### config.mk
export PLATFORM = asap7
export DESIGN_NAME = sc_schedule_gen
export DESIGN_NICKNAME = d
export VERILOG_FILES = /design/src/rtl/sc_schedule_gen.sv
export SDC_FILE = /design/constraint.sdc
export NUM_CORES = 1
export LEC_CHECK = 0
export BUFFER_PORTS_ARGS = -buffer_cell BUFx2_ASAP7_75t_R
export CELL_PAD_IN_SITES_DETAIL_PLACEMENT = 1
export CELL_PAD_IN_SITES_GLOBAL_PLACEMENT = 2
export CORE_MARGIN = 1.5
export CORE_UTILIZATION = 34
export CORNER = BC
export CTS_BUF_LIST = BUFx8_ASAP7_75t_R
export DETAILED_ROUTE_END_ITERATION = 12
export GPL_ROUTABILITY_DRIVEN = 0
export GPL_TIMING_DRIVEN = 0
export PLACE_DENSITY_LB_ADDON = 0.1
export REMOVE_ABC_BUFFERS = 1
export SLEW_MARGIN = 20
export SYNTH_ARGS = -nofsm -noshare
export SYNTH_HDL_FRONTEND = slang
export SYNTH_SLANG_ARGS = --single-unit
### constraint.sdc
# times in ps, capacitances in fF
create_clock -name clk -period 220 [get_ports clk]
set_input_delay 44 -clock clk [delete_from_list [all_inputs] [get_ports clk]]
set_output_delay 44 -clock clk [all_outputs]
set_load 0.5 [all_outputs]
### src/rtl/sc_schedule_gen.sv
// Step sequencer for a semi-parallel SC decoder: walks (stage, bit, f/g) tree nodes,
// folding each stage over 2**max(s-p,0) sub-cycles, one node step per non-held clock.
module sc_schedule_gen #(
  parameter int n = 3,
  parameter int p = 1,
  localparam int SW = $clog2(n),
  localparam int CW = ((n - 1 - p) > 1) ? (n - 1 - p) : 1
) (
  input  logic          clk,
  input  logic          rst_n,
  input  logic          start,
  input  logic          hold,
  output logic [SW-1:0] stage_index,
  output logic [n-1:0]  bit_index,
  output logic          op_g,
  output logic [CW-1:0] pe_cnt,
  output logic          sched_valid,
  output logic          last_step,
  output logic          busy
);

  typedef enum logic {IDLE, RUN} state_t;

  localparam logic [SW-1:0] S_TOP  = SW'(n - 1);
  localparam logic [n-1:0]  B_LAST = {n{1'b1}};

  state_t        state, state_nx;
  logic [SW-1:0] stage_nx;
  logic [n-1:0]  bit_nx;
  logic          op_nx;
  logic [CW-1:0] pe_nx;

  logic [n-1:0]  bit_inc;
  logic [SW-1:0] s0_next;
  logic [CW-1:0] pe_max;
  logic          run_step;
  logic          at_last;

  // Start stage of the next bit: trailing-zero count of its index.
  function automatic logic [SW-1:0] ctz(input logic [n-1:0] v);
    logic [SW-1:0] r;
    r = '0;
    for (int k = n - 1; k >= 0; k--)
      if (v[k]) r = SW'(k);
    return r;
  endfunction

  function automatic logic [CW-1:0] fold_last(input logic [SW-1:0] s);
    int sh;
    sh = (int'(s) > p) ? (int'(s) - p) : 0;
    return CW'((1 << sh) - 1);
  endfunction

  always_comb begin
    bit_inc  = bit_index + n'(1);
    s0_next  = ctz(bit_inc);
    pe_max   = fold_last(stage_index);
    run_step = (state == RUN) && !hold;
    at_last  = run_step && (stage_index == '0) && (bit_index == B_LAST) && (pe_cnt == '0);
  end

  assign sched_valid = run_step;
  assign last_step   = at_last;
  assign busy        = (state == RUN);

  always_comb begin
    state_nx = state;
    stage_nx = stage_index;
    bit_nx   = bit_index;
    op_nx    = op_g;
    pe_nx    = pe_cnt;
    case (state)
      IDLE: begin
        if (start) state_nx = RUN;
      end
      RUN: begin
        if (run_step) begin
          if (at_last) begin
            // A start on the final executed step chains straight into a new frame.
            state_nx = start ? RUN : IDLE;
            stage_nx = S_TOP;
            bit_nx   = '0;
            op_nx    = 1'b0;
            pe_nx    = '0;
          end else if (pe_cnt != pe_max) begin
            pe_nx = pe_cnt + CW'(1);
          end else begin
            pe_nx = '0;
            if (stage_index != '0) begin
              stage_nx = stage_index - SW'(1);
              op_nx    = 1'b0;
            end else begin
              bit_nx   = bit_inc;
              stage_nx = s0_next;
              op_nx    = 1'b1;
            end
          end
        end
      end
      default: state_nx = IDLE;
    endcase
  end

  always_ff @(posedge clk or negedge rst_n) begin
    if (!rst_n) begin
      state       <= IDLE;
      stage_index <= S_TOP;
      bit_index   <= '0;
      op_g        <= 1'b0;
      pe_cnt      <= '0;
    end else begin
      state       <= state_nx;
      stage_index <= stage_nx;
      bit_index   <= bit_nx;
      op_g        <= op_nx;
      pe_cnt      <= pe_nx;
    end
  end

endmodule

### asap7_excerpts/config.mk
# Some lines of asap7/config.mk
# The design's config.mk overrides what is set with ?=.
export DONT_USE_CELLS          = *x1p*_ASAP7* *xp*_ASAP7*
export DONT_USE_CELLS          += SDF* ICG*
export PLACE_DENSITY ?= 0.60
export MIN_ROUTING_LAYER       ?= M2
export MIN_CLK_ROUTING_LAYER   ?= M4
export MAX_ROUTING_LAYER       ?= M7
### asap7_excerpts/tech.lef
# Some lines of asap7/lef/asap7_tech_1x_201209.lef
LAYER M1
  TYPE ROUTING ;
  DIRECTION VERTICAL ;
  PITCH 0.036 ;
  WIDTH 0.018 ;
END M1
LAYER M2
  TYPE ROUTING ;
  DIRECTION HORIZONTAL ;
  WIDTH 0.018 ;
  PITCH 0.045 0.036 ;
END M2
LAYER M3
  TYPE ROUTING ;
  DIRECTION VERTICAL ;
  PITCH 0.036 ;
  WIDTH 0.018 ;
END M3
LAYER M4
  TYPE ROUTING ;
  DIRECTION HORIZONTAL ;
  PITCH 0.048 ;
  WIDTH 0.024 ;
END M4
LAYER M5
  TYPE ROUTING ;
  DIRECTION VERTICAL ;
  PITCH 0.048 ;
  WIDTH 0.024 ;
END M5
LAYER M6
  TYPE ROUTING ;
  DIRECTION HORIZONTAL ;
  PITCH 0.064 ;
  WIDTH 0.032 ;
END M6
LAYER M7
  TYPE ROUTING ;
  DIRECTION VERTICAL ;
  PITCH 0.064 ;
  WIDTH 0.032 ;
  TYPE ROUTING ;
  DIRECTION VERTICAL ;
END M7
# Some lines of asap7/lef/asap7sc7p5t_28_R_1x_220121a.lef
SITE asap7sc7p5t
  CLASS CORE ;
  SIZE 0.054 BY 0.270 ;
END asap7sc7p5t
### asap7_excerpts/setRC.tcl
# Some lines of asap7/setRC.tcl
# Resistance in kohm and capacitance in fF, per um of wire. Final timing uses extracted values instead.
set_layer_rc -layer M2 -resistance 4.62311E-02 -capacitance 1.84542E-01
set_layer_rc -layer M3 -resistance 3.63251E-02 -capacitance 1.53955E-01
set_layer_rc -layer M4 -resistance 2.03083E-02 -capacitance 1.89434E-01
set_layer_rc -layer M5 -resistance 1.93005E-02 -capacitance 1.71593E-01
set_layer_rc -layer M6 -resistance 1.18619E-02 -capacitance 1.76146E-01
set_layer_rc -layer M7 -resistance 1.25311E-02 -capacitance 1.47030E-01
set_wire_rc -signal -resistance 3.23151E-02 -capacitance 1.73323E-01
set_wire_rc -clock -resistance 5.13971E-02 -capacitance 1.44549E-01
### asap7_excerpts/cells.lib
/* Parts of the Liberty data used for synthesis and timing (excerpt, values as in the source).
   Cells: for some kinds of gate, the type with the most instances after synthesis (run 1). Some
   cells of the worst setup path after synthesis (run 1) are included. Some of that path's arcs have
   their delay table, with only the index points near the path's slews and loads. The other tables
   are samples, cut to their first index points. Units and nominal conditions, the same in each
   file, are given once. Everything else is left out. */
/* asap7/lib/NLDM/asap7sc7p5t_INVBUF_RVT_FF_nldm_220122.lib.gz */
library (asap7sc7p5t_INVBUF_RVT_FF_nldm_211120) {
  delay_model : table_lookup;
  capacitive_load_unit (1,ff);
  leakage_power_unit : "1pW";
  time_unit : "1ps";
  voltage_unit : "1V";
  input_threshold_pct_fall : 50;
  input_threshold_pct_rise : 50;
  nom_temperature : 0;
  nom_voltage : 0.77;
  output_threshold_pct_fall : 50;
  output_threshold_pct_rise : 50;
  slew_lower_threshold_pct_fall : 10;
  slew_lower_threshold_pct_rise : 10;
  slew_upper_threshold_pct_fall : 90;
  slew_upper_threshold_pct_rise : 90;
  operating_conditions (PVT_0P77V_0C) {
    process : 1;
    temperature : 0;
    voltage : 0.77;
  }
  cell (INVx1_ASAP7_75t_R) {
    area : 0.04374;
    leakage_power () {
      value : 32.6162;
    }
    pin (Y) {
      direction : output;
      function : "!A";
      max_capacitance : 46.08;
    }
    pin (A) {
      direction : input;
      capacitance : 0.683716;
      rise_capacitance : 0.683678;
      fall_capacitance : 0.683716;
    }
  }
}
/* asap7/lib/NLDM/asap7sc7p5t_SIMPLE_RVT_FF_nldm_211120.lib.gz */
library (asap7sc7p5t_SIMPLE_RVT_FF_nldm_250407) {
  lu_table_template (delay_template_7x7) {
    variable_1 : input_net_transition;
    variable_2 : total_output_net_capacitance;
  }
  cell (AND2x4_ASAP7_75t_R) {
    area : 0.1458;
    pin (Y) {
      direction : output;
      function : "(A * B)";
      max_capacitance : 184.32;
      timing () {
        related_pin : "B";
        timing_sense : positive_unate;
        timing_type : combinational;
        cell_rise (delay_template_7x7) {
          index_1 ("5, 10, 20, 40");
          index_2 ("2.88, 5.76, 11.52");
          values ( \
            "14.0492, 16.5452, 20.8609", \
            "15.5063, 17.9984, 22.314", \
            "18.0845, 20.5913, 24.9055", \
            "21.4356, 23.9774, 28.3677" \
          );
        }
      }
    }
    pin (A) {
      direction : input;
      capacitance : 1.12829;
      rise_capacitance : 1.12829;
      fall_capacitance : 1.10568;
    }
    pin (B) {
      direction : input;
      capacitance : 1.0873;
      rise_capacitance : 1.08537;
      fall_capacitance : 1.0873;
    }
  }
  cell (AND3x1_ASAP7_75t_R) {
    area : 0.08748;
    cell_leakage_power : 64.4823;
    leakage_power () {
      value : 64.4823;
    }
    pin (Y) {
      direction : output;
      function : "(A * B * C)";
      max_capacitance : 46.08;
    }
    pin (A) {
      direction : input;
      capacitance : 0.653322;
      rise_capacitance : 0.652422;
      fall_capacitance : 0.653322;
    }
    pin (B) {
      direction : input;
      capacitance : 0.612447;
      rise_capacitance : 0.612447;
      fall_capacitance : 0.601276;
    }
    pin (C) {
      direction : input;
      capacitance : 0.645417;
      rise_capacitance : 0.645417;
      fall_capacitance : 0.633478;
    }
  }
  cell (AND4x2_ASAP7_75t_R) {
    area : 0.11664;
    pin (Y) {
      direction : output;
      function : "(A * B * C * D)";
      max_capacitance : 92.16;
      timing () {
        related_pin : "D";
        timing_sense : positive_unate;
        timing_type : combinational;
        cell_rise (delay_template_7x7) {
          index_1 ("5, 10");
          index_2 ("1.44, 2.88");
          values ( \
            "26.2911, 29.5639", \
            "26.9154, 30.1883" \
          );
        }
      }
    }
    pin (A) {
      direction : input;
      capacitance : 0.656848;
      rise_capacitance : 0.655768;
      fall_capacitance : 0.656848;
    }
    pin (B) {
      direction : input;
      capacitance : 0.613642;
      rise_capacitance : 0.613642;
      fall_capacitance : 0.602716;
    }
    pin (C) {
      direction : input;
      capacitance : 0.611367;
      rise_capacitance : 0.611367;
      fall_capacitance : 0.600087;
    }
    pin (D) {
      direction : input;
      capacitance : 0.629098;
      rise_capacitance : 0.629098;
      fall_capacitance : 0.616871;
    }
  }
  cell (NOR2x2_ASAP7_75t_R) {
    area : 0.1458;
    pin (Y) {
      direction : output;
      function : "(!A * !B)";
      max_capacitance : 92.16;
      timing () {
        related_pin : "A";
        timing_sense : negative_unate;
        timing_type : combinational;
        cell_rise (delay_template_7x7) {
          index_1 ("20, 40, 80");
          index_2 ("5.76, 11.52, 23.04");
          values ( \
            "16.1739, 23.7155, 38.6001", \
            "19.6314, 28.2149, 43.3857", \
            "24.4266, 34.8936, 52.2971" \
          );
        }
      }
    }
    pin (A) {
      direction : input;
      capacitance : 2.10831;
      rise_capacitance : 2.03878;
      fall_capacitance : 2.10831;
    }
    pin (B) {
      direction : input;
      capacitance : 2.22658;
      rise_capacitance : 2.22658;
      fall_capacitance : 2.22236;
    }
  }
  cell (OR3x1_ASAP7_75t_R) {
    area : 0.08748;
    cell_leakage_power : 72.8067;
    leakage_power () {
      value : 72.8067;
    }
    pin (Y) {
      direction : output;
      function : "(A) + (B) + (C)";
      max_capacitance : 46.08;
    }
    pin (A) {
      direction : input;
      capacitance : 0.653695;
      rise_capacitance : 0.653695;
      fall_capacitance : 0.652467;
    }
    pin (B) {
      direction : input;
      capacitance : 0.613187;
      rise_capacitance : 0.60146;
      fall_capacitance : 0.613187;
    }
    pin (C) {
      direction : input;
      capacitance : 0.646268;
      rise_capacitance : 0.633163;
      fall_capacitance : 0.646268;
    }
  }
  cell (XNOR2x2_ASAP7_75t_R) {
    area : 0.16038;
    cell_leakage_power : 154.365;
    leakage_power () {
      value : 154.365;
    }
    pin (Y) {
      direction : output;
      function : "(A * B) + (!A * !B)";
      max_capacitance : 92.16;
    }
    pin (A) {
      direction : input;
      capacitance : 1.08224;
      rise_capacitance : 1.07583;
      fall_capacitance : 1.08224;
    }
    pin (B) {
      direction : input;
      capacitance : 1.01434;
      rise_capacitance : 1.01434;
      fall_capacitance : 0.918217;
    }
  }
}
/* asap7/lib/NLDM/asap7sc7p5t_SEQ_RVT_FF_nldm_220123.lib */
library (asap7sc7p5t_SEQ_RVT_FF_nldm_220123) {
  lu_table_template (delay_template_7x7) {
    variable_1 : input_net_transition;
    variable_2 : total_output_net_capacitance;
  }
  power_lut_template (passive_power_template_7x1) {
    variable_1 : input_transition_time;
  }
  cell (DFFASRHQNx1_ASAP7_75t_R) {
    area : 0.37908;
    leakage_power () {
      value : 190.671;
    }
    pin (QN) {
      direction : output;
      function : "IQN";
      max_capacitance : 46.08;
      timing () {
        related_pin : "CLK";
        timing_sense : non_unate;
        timing_type : rising_edge;
        cell_fall (delay_template_7x7) {
          index_1 ("5, 10, 20");
          index_2 ("2.88, 5.76, 11.52");
          values ( \
            "46.7566, 56.3899, 71.9257", \
            "48.2945, 57.9249, 73.4601", \
            "51.0991, 60.73, 76.2625" \
          );
        }
      }
    }
    pin (CLK) {
      direction : input;
      capacitance : 0.503152;
      rise_capacitance : 0.503152;
      fall_capacitance : 0.502958;
      internal_power () {
        when : "(!D * !RESETN * !SETN * !QN)";
        rise_power (passive_power_template_7x1) {
          index_1 ("5, 10, 20");
          values ( \
            "0.3345, 0.32966, 0.324972" \
          );
        }
      }
    }
    pin (D) {
      direction : input;
      capacitance : 0.623429;
      rise_capacitance : 0.623429;
      fall_capacitance : 0.620511;
    }
    pin (RESETN) {
      direction : input;
      capacitance : 0.802909;
      rise_capacitance : 0.802909;
      fall_capacitance : 0.800303;
    }
    pin (SETN) {
      direction : input;
      capacitance : 1.16446;
      rise_capacitance : 1.16211;
      fall_capacitance : 1.16446;
    }
    ff (IQN,IQNN) {
      clear : "!SETN";
      clocked_on : "CLK";
      next_state : "!D";
      preset : "!RESETN";
    }
  }
}
# Word level (Yosys, flattened, before mapping)
# Index checks and enable logic that the tools add are counted.
[classes] n_reduce_logical=10 muxes=19 shift=1 add_sub_neg=5 n_lt_le_gt_ge=1 eq_ne=4 bitwise_logic=2
[ops] op="2-to-1 mux 32 bit" count=1
[ops] op="left shift 1 x 32 -> 1 bit (first input constant)" count=1
[ops] op="2-to-1 mux 2 bit" count=6
[ops] op="2-to-1 mux 3 bit" count=3
[ops] op="2-to-1 mux 1 bit" count=8
[ops] op="logical AND 1 bit" count=4
[ops] op="inequality test 2 bit (second input constant)" count=2
[ops] op="AND reduction 4 bit" count=1
[ops] op="adder 3 x 1 -> 3 bit (second input constant)" count=1
[ops] op="equality test 3 bit (second input constant)" count=1
[ops] op="AND reduction 3 bit" count=1
[ops] op="subtractor 2 x 1 -> 3 bit (second input constant)" count=1
[ops] op="> comparator 2 x 1 -> 1 bit (second input constant)" count=1
[ops] op="zero test 2 bit" count=1
[ops] op="NOT 1 bit" count=2
[ops] op="case mux 1 bit (2 select lines)" count=1
[ops] op="AND reduction 2 bit" count=1
[ops] op="nonzero test 2 bit" count=1
[ops] op="subtractor 2 x 1 -> 2 bit (second input constant)" count=1
[ops] op="adder 1 bit (second input constant)" count=1
[ops] op="zero test 1 bit" count=1
[ops] op="inequality test 1 bit" count=1
[ops] op="subtractor 1 bit (second input constant)" count=1
[word_totals] regBits=8 output_inout_bits=10 word_cells=47 inputBits=4

# Longest topological paths before layout
# Gate-level depths: netlist (run 1).
[logic_depth] depth_word=8 depth_mapped=4 ltp_nobuf=4

# Worst setup path before layout (run 1)
# OpenSTA, ideal clock, no wires.
[synth_timing] path_type="reg2out" from="register state, in the netlist busy" to="output last_step" path_buffers=0 t_arrival_ps=131.6 required_time_ps=176.0 path_stages_with_launch=5 slack_ps=44.4 path_cell_list="DFFASRHQNx1 NOR2x2 AND2x4 AND4x2 AND2x4"
[synth_between] elab_chain_cells=4
[synth_rtl] item="start, declared" line="27" text="state_t state, state_nx;"
[synth_rtl] item="start signal, assigned" line="112" text="state <= state_nx;"
[synth_rtl] item="logical AND 1 bit" line="58" text="run_step = (state == RUN) && !hold;"
[synth_rtl] item="net sched_valid" line="17" text="output logic sched_valid,"
[synth_rtl] item="logical AND 1 bit (3 in a row)" line="59" text="at_last = run_step && (stage_index == '0) && (bit_index == B_LAST) && (pe_cnt == '0);"
[synth_rtl] item="end, declared" line="18" text="output logic last_step,"
# The timed path passes the listed nets, and every way through them passes these cells.

# Worst setup path in the final report (run 1)
[layout_timing] from="register bit_index[0]" to="output last_step"
[layout_between] elab_chain_cells=3
[layout_rtl] item="start, declared" line="14" text="output logic [n-1:0] bit_index,"
[layout_rtl] item="start signal, assigned" line="114" text="bit_index <= bit_nx;"
[layout_rtl] item="equality test 3 bit" line="59"
[layout_rtl] item="logical AND 1 bit (2 in a row)" line="59"
# Every way passes these cells.

# Cells and area after synthesis (run 1), for the excerpt's cell types
[synth_cell_usage] lib_cell="DFFASRHQNx1" count=8 area_um2=3.033
[synth_cell_usage] lib_cell="INVx1" count=7 area_um2=0.306
[synth_cell_usage] lib_cell="AND3x1" count=4 area_um2=0.350
[synth_cell_usage] lib_cell="OR3x1" count=3 area_um2=0.262
[synth_cell_usage] lib_cell="XNOR2x2" count=2 area_um2=0.321
[synth_cell_usage] lib_cell="AND2x4" count=2 area_um2=0.292
[synth_cell_usage] lib_cell="NOR2x2" count=1 area_um2=0.146
[synth_cell_usage] lib_cell="AND4x2" count=1 area_um2=0.117
[synth_cell_usage] lib_cell="other types (15)" count=19 area_um2=1.881
[synth_cell_usage] lib_cell="total" count=47 area_um2=6.707

# Cell delays on the worst setup path before layout (run 1)
# OpenSTA, ideal clock, no wires.
[synth_path_start] path_type="reg2out" launch_clk_at_ps=0.0
[synth_arcs] lib_cell="DFFASRHQNx1" arc="CLK->QN" edge_in_out="rise->fall" input_slew_ps=0.0 load_fF=3.97 arc_delay_ps=48.9
[synth_arcs] lib_cell="NOR2x2" arc="A->Y" edge_in_out="fall->rise" input_slew_ps=32.0 load_fF=6.43 arc_delay_ps=19.2
[synth_arcs] lib_cell="AND2x4" arc="B->Y" edge_in_out="rise->rise" input_slew_ps=25.5 load_fF=2.55 arc_delay_ps=18.7
[synth_arcs] lib_cell="AND4x2" arc="D->Y" edge_in_out="rise->rise" input_slew_ps=8.5 load_fF=2.77 arc_delay_ps=29.8
[synth_arcs] lib_cell="AND2x4" arc="B->Y" edge_in_out="rise->rise" input_slew_ps=16.2 load_fF=0.50 arc_delay_ps=15.0
[synth_path_end] t_arrival_ps=131.6 required_time_ps=176.0 slack_ps=44.4

==> impl_metrics.csv, run 1 <==
group,metric,value,unit
clocking,cts_made_buffers,3,
hold_path,min_path_type,"input pin to asynchronous set/reset pin",
global_route,gr-total-overflow,0,
floorplan,initial_core_util,35.1,%
clocking,clkLatencyLatePin,32,ps
clocking,clkTransAtPathRegs,8,ps
routing,viasPerCell,5.05,
worst_setup_path,arrival,169,ps
sta,setup_viol,0,
worst_setup_path,critPathCaptureType,"output port",
clocking,cts_sinks,8,
clocking,h-tree-depth,1,
finish,nets,77,
sta,skew,0.856,ps
worst_setup_path,rr_startpoint,"stage_index[0]",
worst_setup_path,reg2reg_to,"busy",
global_route,grt_pass1_wl,248,µm
sta,setup-tns-final,0,ps
floorplan,fp.dieH,7.44,µm
worst_setup_path,worst-path-max-fanout,4,
power,p_comb_share,42.2,%
synth,avgSynthCellArea,0.143,µm²
global_route,grt_pass1_vias,538,
worst_setup_path,startpoint_type,"flip-flop",
synth,ys_types,23,
flow_run,cap_violations,0,
worst_setup_path,critPathRequiredTime,176,ps
sta,worst_slew_pin_slew,63.0,ps
synth,syn_inst,47,
worst_setup_path,reg2reg_slack,73,ps
routing,num_vias,520,
sta,final_hold_viol_count,0,
floorplan,fp.dieW,7.44,µm
place,io_buffers,13,
routing,postRouteAntennaNets,0,
sta,slew_violations,0,
sta,whs,11.5,ps
routing,detail_route.wl_per_cell,1.39,µm
finish,synthToLayoutAreaGrowth,41.7,%
power,p_per_area,39100,nW/µm²
floorplan,dieArea,55.4,µm²
routing,drt_iter0_markers,20,
place,hpwl,111,µm
routing,route.detailed.drc,0,
routing,wl,143,µm
power,leakage,4.94,nW
power,p_sw_share,34.1,%
synth,netlist_area,6.71,µm²
floorplan,row_count,16,
worst_setup_path,cp-startpoint,"bit_index[0]",
clocking,cts_tree,"done",
synth,synth-seq-cells,8,
synth,yosysSeqAreaShare,45.2,%
sta,fmax,4700,MHz
global_route,grt_max_degree,10,
sta,timing.final.crit_share,96.7,%
clocking,clockBufferDepth,2,
power,peakVddDrop,8.44,mV
clocking,root_buffer,"BUFx8",
sta,slew_headroom,80.3,%
worst_setup_path,reg2reg_depth,4,
worst_setup_path,crit_path_end,"last_step",
finish,antennaDiodeCount,0,
worst_setup_path,criticalPathCategory,"flip-flop to output port",
sta,finalCriticalPeriod,213,ps
synth,yosysWarnings,1,
power,p_clk_share,22.3,%
finish,most-common-layout-cells,"BUFx2 (13), DFFASRHQNx1 (8), TIEHIx1 (8)",
floorplan,num_io_pins,14,
finish,nFillCells,143,
finish,final_area,9.51,µm²
global_route,gr-usage-all-layers,3.47,%
floorplan,coreArea,19.1,µm²
power,power,0.000372,W
power,internal-power,0.000245,W
routing,firstDrtPassIters,2,
finish,drive_above_1_share,42.3,%
power,switchingPower,0.000127,W
outcome,outcome,"finished, final reports clean",
place,placed_area,8.81,µm²
sta,rsz0062_at_grt,"no",
finish,layout_commonest_cell,"BUFx2",
power,seqPwrFrac,35.4,%
clocking,post_cts_resized,0,
-- cells by family (layout without fill, tap and decap cells) --
group | count (synthesis) | after routing | synth area share [%]
flops | 8 | 8 | 45.2
other cells | 1 | 8 | 0.652
simple gates | 17 | 17 | 26.3
compound gates | 8 | 8 | 12.6
buf+inv | 10 | 27 | 7.83
xor+xnor | 3 | 3 | 7.39
-- routing by layer --
metal | track usage [%] | up-vias | wire length, µm
M1 | - | 195 | -
M2 | 6.96 | 292 | 56
M3 | 6.62 | 25 | 69
M4 | 1.74 | 8 | 10
M5 | 1.69 | 0 | 7
M6 | 0 | 0 | 0
M7 | 0 | - | 0
-- state kept, by name, summed over array words and instances, names as in the netlist --
register,flops
bit_index,3
stage_index,2
busy,1
op_g,1
pe_cnt,1
-- final cells by class --
type                    count  area, µm²  share of cell area [%]
clock buffers               3      0.525                    5.52
multi-input cells          28       3.11                    32.7
well taps                  32      0.933                    9.82
inverters                   9      0.437                    4.60
tie cells                   8      0.350                    3.68
repair buffers             15       1.12                    11.8
flip-flops and latches      8       3.03                    31.9
-- through the flow --
step                cells  setup WS (ps)  utilization [%]
floorplan              53           44.3                -
global placement       98           20.5             46.0
detailed placement     98           20.1             46.0
CTS                   103           6.35             49.7
global route          103           1.99             49.7
finish                103           7.16             49.7
-- repair_timing --
item	4_1_cts	5_1_grt
setup endpoints to repair	1	0
setup buffers	2	0
hold buffers	0	0
-- cells in the mapped netlist --
cell type / n / area [µm²]
AND2x2: 2 / 0.175
AND2x4: 2 / 0.292
AND3x1: 4 / 0.350
AND4x1: 1 / 0.102
AND4x2: 1 / 0.117
AO21x1: 2 / 0.175
AO21x2: 1 / 0.102
AO32x1: 1 / 0.117
AOI21x1: 1 / 0.117
BUFx3: 1 / 0.0875
DFFASRHQNx1: 8 / 3.03
INVx1: 7 / 0.306
INVx2: 1 / 0.0583
INVx3: 1 / 0.0729
NAND2x1: 1 / 0.0875
NOR2x2: 1 / 0.146
OA21x2: 1 / 0.102
OAI21x1: 2 / 0.233
OR3x1: 3 / 0.262
OR5x1: 2 / 0.233
TIEHIx1: 1 / 0.0437
XNOR2x1: 1 / 0.175
XNOR2x2: 2 / 0.321
-- power groups by stage --
stage / Clock, W / Combinational, W / Sequential (W)
floorplan: 0 / 0.000115 / 0.000128
global placement: 0 / 0.000155 / 0.000134
detailed placement: 0 / 0.000156 / 0.000134
CTS: 0.0000832 / 0.000159 / 0.000133
global route: 0.0000862 / 0.000167 / 0.000135
finish: 0.0000831 / 0.000157 / 0.000132
-- worst max-delay path: stages, from the launching register on --
cell and delay (ps):
DFFASRHQNx1 49, INVx1 13, AND2x2 18, AND4x2 30
AND2x4 16, BUFx2 12
-- how the worst min path moves through the flow --
stage                             from        endpoint
final                            rst_n          pe_cnt
after global routing             rst_n          pe_cnt
after CTS                        rst_n          pe_cnt
after detailed placement  bit_index[2]    bit_index[2]
after global placement    bit_index[2]    bit_index[2]
after floorplan                  rst_n  stage_index[1]
No activity file was read; power rests on OpenSTA's default activity.
==> inputs of run 2 (changes only) <==
--- a/config.mk
+++ b/config.mk
@@ -9,7 +9,7 @@
 export CELL_PAD_IN_SITES_DETAIL_PLACEMENT = 1
 export CELL_PAD_IN_SITES_GLOBAL_PLACEMENT = 2
 export CORE_MARGIN = 1.5
-export CORE_UTILIZATION = 34
+export CORE_UTILIZATION = 35
 export CORNER = BC
 export CTS_BUF_LIST = BUFx8_ASAP7_75t_R
 export DETAILED_ROUTE_END_ITERATION = 12
==> constraint.sdc (replaced) <==
# times in ps, capacitances in fF
create_clock -name clk -period 260 [get_ports clk]
set_input_delay 52 -clock clk [delete_from_list [all_inputs] [get_ports clk]]
set_output_delay 52 -clock clk [all_outputs]
set_load 0.5 [all_outputs]
==> impl_metrics.csv, run 2 (synthesized netlist as in run 1, its figures left out) <==
group,metric,value,unit
power,peakVddDrop,6.62,mV
worst_setup_path,arrival,185,ps
sta,final_hold_viol_count,0,
global_route,grt_max_degree,10,
worst_setup_path,slowest_delay,53,ps
clocking,clockBufferDepth,2,
routing,wl,139,µm
global_route,use_m3,6.60,%
global_route,busiest_layer,"M2",
finish,nets,75,
sta,rsz0062_at_grt,"no",
worst_setup_path,critPathRequiredTime,208,ps
clocking,clkLatencyLatePin,31,ps
place,io_buffers,13,
routing,detail_route.wl_per_cell,1.40,µm
floorplan,num_io_pins,14,
global_route,grtUsagem4,2.47,%
clocking,h-tree-depth,1,
finish,regMostFlops,"bit_index",
finish,drive_above_1_share,40.6,%
global_route,grt_pass1_wl,231,µm
global_route,grt_pass1_vias,520,
sta,skew,0.854,ps
sta,fmax,4220,MHz
finish,reg_top3,"bit_index x3, stage_index x2",
global_route,grtUsagem2,6.87,%
worst_setup_path,startpoint_type,"flip-flop",
floorplan,row_count,15,
clocking,ctsHoldBuffers,0,
finish,most-common-layout-cells,"BUFx2 (13), DFFASRHQNx1 (8), TIEHIx1 (8)",
power,leakage,4.78,nW
floorplan,initial_core_util,38.3,%
finish,antennaDiodeCount,0,
worst_setup_path,critPathTopFamily,"simple AND/OR/NAND/NOR gates",
routing,firstDrtPassIters,2,
floorplan,fp.dieW,7.38,µm
sta,worst_slew_pin_slew,63.8,ps
clocking,cts_setup_buffers,0,
sta,finalCriticalPeriod,237,ps
worst_setup_path,critPathCaptureType,"output port",
finish,layout_commonest_cell,"BUFx2",
routing,viasPerCell,5.06,
floorplan,coreArea,17.5,µm²
clocking,post_cts_resized,0,
power,p_per_area,33600,nW/µm²
clocking,cts_sinks,8,
worst_setup_path,criticalPathCategory,"flip-flop to output port",
floorplan,dieArea,54.4,µm²
clocking,cts_tree,"done",
worst_setup_path,cpMostUsedCell,"AND2x4",
sta,timing.final.crit_share,91.2,%
sta,setup-tns-final,0,ps
worst_setup_path,worst-path-max-fanout,7,
routing,num_vias,501,
place,hpwl,113,µm
sta,setup_viol,0,
sta,slew_headroom,80.1,%
global_route,gr-usage-all-layers,3.57,%
outcome,outcome,"finished, final reports clean",
sta,slew_violations,0,
worst_setup_path,cp_cell_sequence,"NOR2x2 > AND2x4 > AND4x2 > AND2x4 > BUFx2",
floorplan,fp.dieH,7.38,µm
routing,route.detailed.drc,0,
routing,drt_iter0_markers,4,
global_route,gr-total-overflow,0,
finish,synthToLayoutAreaGrowth,38.3,%
clocking,clkTransAtPathRegs,8,ps
hold_path,min_path_type,"input pin to asynchronous set/reset pin",
clocking,cts_made_buffers,3,
sta,whs,19.7,ps
routing,postRouteAntennaNets,0,
finish,largest_reg_flops,3,
worst_setup_path,critPathBufInv,1,
clocking,root_buffer,"BUFx8",
flow_run,cap_violations,0,
worst_setup_path,slowest_stage,"DFFASRHQNx1",
==> run 2: worst paths after layout <==
path	start	end	slack [ps]	depth (start not counted)
hold reg to reg	bit_index[2]	bit_index[2]	43	1
hold / removal	rst_n	pe_cnt	20	1
setup / recovery	busy	last_step	23	5
setup reg to reg	busy	bit_index[2]	103	4
min in group clk	start	busy	34	2
max in group asynchronous	rst_n	stage_index[1]	221	1
==> run 2: worst register-to-register path, delay by kind of cell (launching register included) <==
| family | cells | stage delay, ps |
|---|---|---|
| simple gates | 3 | 74 |
| flops | 1 | 53 |
| xor+xnor | 1 | 17 |
==> run 2: power breakdown <==
group / internal, W / leakage [nW] / switching (W)
registers: 0.0000788 / 0.952 / 0.0000335
clock network: 0.0000520 / 0.457 / 0.0000170
logic: 0.0000753 / 3.37 / 0.0000550
==> run 2: area by class of cell <==
cell class	count	area (µm²)
Fill cell	130	8.22
Tap cell	30	0.875
Multi-Input combinational cell	28	3.11
Sequential cell	8	3.03
Tie cell	8	0.350
Timing Repair Buffer	13	0.948
Inverter	9	0.437
Clock buffer	3	0.525
==> run 2: per-stage QoR <==
stage / power [W] / cell area, µm² / setup WS, ps / std cells / util, %
after global placement: 0.000244 / 8.75 / 44.2 / 96 / 50.0
final: 0.000312 / 9.27 / 22.8 / 99 / 53.0
after detailed placement: 0.000245 / 8.75 / 44.6 / 96 / 50.0
after floorplan: 0.000206 / 6.93 / 76.3 / 53 / -
after CTS: 0.000314 / 9.27 / 21.9 / 99 / 53.0
after global routing: 0.000323 / 9.27 / 17.6 / 99 / 53.0
==> run 2: metal layers <==
| metal | up-vias | part of all wire (%) | wire length (µm) |
|---|---|---|---|
| M7 | - | 0 | 0 |
| M4 | 7 | 12 | 17 |
| M3 | 27 | 43 | 60 |
| M2 | 275 | 40 | 55 |
| M5 | 0 | 4.3 | 6 |
| M6 | 0 | 0 | 0 |
| M1 | 192 | - | - |
==> inputs of run 3 (changes only) <==
--- a/config.mk
+++ b/config.mk
@@ -14,7 +14,6 @@
 export CTS_BUF_LIST = BUFx8_ASAP7_75t_R
 export DETAILED_ROUTE_END_ITERATION = 12
 export GPL_ROUTABILITY_DRIVEN = 0
-export GPL_TIMING_DRIVEN = 0
 export PLACE_DENSITY_LB_ADDON = 0.1
 export REMOVE_ABC_BUFFERS = 1
 export SLEW_MARGIN = 20
==> impl_metrics.csv, run 3 (synthesized netlist as in run 1, its figures left out) <==
group,metric,value,unit
global_route,grt_pass1_vias,499,
power,switchingPower,0.000107,W
clocking,ctsHoldBuffers,0,
sta,worst_slew_pin_slew,46.8,ps
finish,antennaDiodeCount,0,
outcome,outcome,"finished, final reports clean",
power,leakage,4.86,nW
clocking,cts_tree,"done",
routing,route.detailed.drc,0,
finish,largest_reg_flops,3,
routing,drt_iter0_markers,19,
global_route,grt_max_degree,10,
clocking,h-tree-depth,1,
floorplan,initial_core_util,38.3,%
power,p_clk_share,21.8,%
finish,regMostFlops,"bit_index",
sta,timing.final.crit_share,90.9,%
flow_run,cap_violations,0,
power,peakVddDrop,6.77,mV
sta,rsz0062_at_grt,"no",
worst_setup_path,startpoint_type,"flip-flop",
worst_setup_path,critPathBufInv,1,
global_route,gr-usage-all-layers,3.68,%
worst_setup_path,slowest_stage,"DFFASRHQNx1",
finish,stdcell_count,100,
floorplan,fp.dieW,7.38,µm
routing,firstDrtPassIters,2,
sta,skew,0.666,ps
worst_setup_path,critPathCaptureType,"output port",
routing,postRouteAntennaNets,0,
global_route,gr-total-overflow,0,
place,hpwl,117,µm
finish,most-common-layout-cells,"BUFx2 (13), DFFASRHQNx1 (8), TIEHIx1 (8)",
finish,fin_util,53.5,%
clocking,cts_made_buffers,3,
worst_setup_path,worst-path-max-fanout,7,
power,p_sw_share,33.9,%
floorplan,num_io_pins,14,
finish,final_area,9.36,µm²
hold_path,min_path_type,"input pin to asynchronous set/reset pin",
finish,nets,76,
clocking,clkTransAtPathRegs,8,ps
sta,final_hold_viol_count,0,
place,pre_cts_slack,44.6,ps
routing,dr_wl_m3,68,µm
sta,fmax,4230,MHz
place,dp.cells,97,
sta,setup_slack,23.7,ps
worst_setup_path,arrival,184,ps
sta,setup_viol,0,
power,p_per_area,33800,nW/µm²
clocking,cts_setup_buffers,0,
sta,finalCriticalPeriod,236,ps
finish,synthToLayoutAreaGrowth,39.6,%
clocking,root_buffer,"BUFx8",
floorplan,row_count,15,
power,internal-power,0.000209,W
routing,num_vias,512,
sta,setup-tns-final,0,ps
routing,detailroute.wirelength.m4,16,µm
finish,drive_above_1_share,41.4,%
finish,reg_top3,"bit_index x3, stage_index x2",
worst_setup_path,criticalPathCategory,"flip-flop to output port",
sta,slew_headroom,85.4,%
place,placed_area,8.84,µm²
routing,wl_m2,54,µm
clocking,cts_sinks,8,
floorplan,dieArea,54.4,µm²
routing,detail_route.wl_per_cell,1.44,µm
worst_setup_path,critPathTopFamily,"simple AND/OR/NAND/NOR gates",
power,seqPwrFrac,33.1,%
worst_setup_path,cp_cell_sequence,"NOR2x2 > AND2x4 > AND4x2 > AND2x4 > BUFx2",
worst_setup_path,cpMostUsedCell,"AND2x4",
clocking,post_cts_resized,0,
power,p_comb_share,45.0,%
clocking,clockBufferDepth,2,
floorplan,fp.dieH,7.38,µm
finish,layout_commonest_cell,"BUFx2",
place,io_buffers,13,
routing,wl,144,µm
global_route,grt_pass1_wl,232,µm
worst_setup_path,slowest_delay,53,ps
clocking,clkLatencyLatePin,31,ps
worst_setup_path,critPathRequiredTime,208,ps
routing,viasPerCell,5.12,
floorplan,coreArea,17.5,µm²
sta,slew_violations,0,
==> run 3: final cells by class <==
| type | count | area, µm² |
|---|---|---|
| fill | 142 | 8.14 |
| timing repair buffer | 14 | 1.04 |
| tap | 30 | 0.875 |
| inverter | 9 | 0.437 |
| clock buffer | 3 | 0.525 |
| tie | 8 | 0.350 |
| sequential | 8 | 3.03 |
| multi-input combinational | 28 | 3.11 |
==> run 3: through the flow <==
step | total power (W) | hold slack [ps]
2_1_floorplan | 0.000206 | 26.2
3_3_place_gp | 0.000248 | 42.7
3_5_place_dp | 0.000249 | 46.0
4_1_cts | 0.000319 | 20.1
5_1_grt | 0.000329 | 20.4
6_report | 0.000316 | 19.6
==> run 3: layer usage <==
metal	global-route usage (%)	share of wire [%]
M2	7.21	38
M3	7.02	47
M4	2.31	11
M5	1.54	2.8
M6	0	0
M7	0	0
==> run 3: power by group through the flow <==
stage                     registers [W]  clock network, W  logic (W)
after floorplan                0.000108                 0  0.0000976
after global placement         0.000105                 0   0.000143
after detailed placement       0.000106                 0   0.000144
after CTS                      0.000105         0.0000698   0.000144
after global routing           0.000107         0.0000715   0.000150
final                          0.000105         0.0000691   0.000142
==> run 3: path summary, 6_finish.rpt <==
check	startpoint	to	slack (ps)	depth (start not counted)
max in group asynchronous	rst_n	stage_index[1]	221	1
max reg2reg	busy	bit_index[2]	103	4
min reg2reg	bit_index[2]	bit_index[2]	45	1
max	busy	last_step	24	5
min in group clk	start	busy	34	2
min	rst_n	stage_index[0]	20	1
==> run 3: worst reg2reg max path: stages (launching register included) <==
cell and delay [ps]:
DFFASRHQNx1 53, NOR2x2 22, AND2x4 20, AND4x2 31, XNOR2x1 17
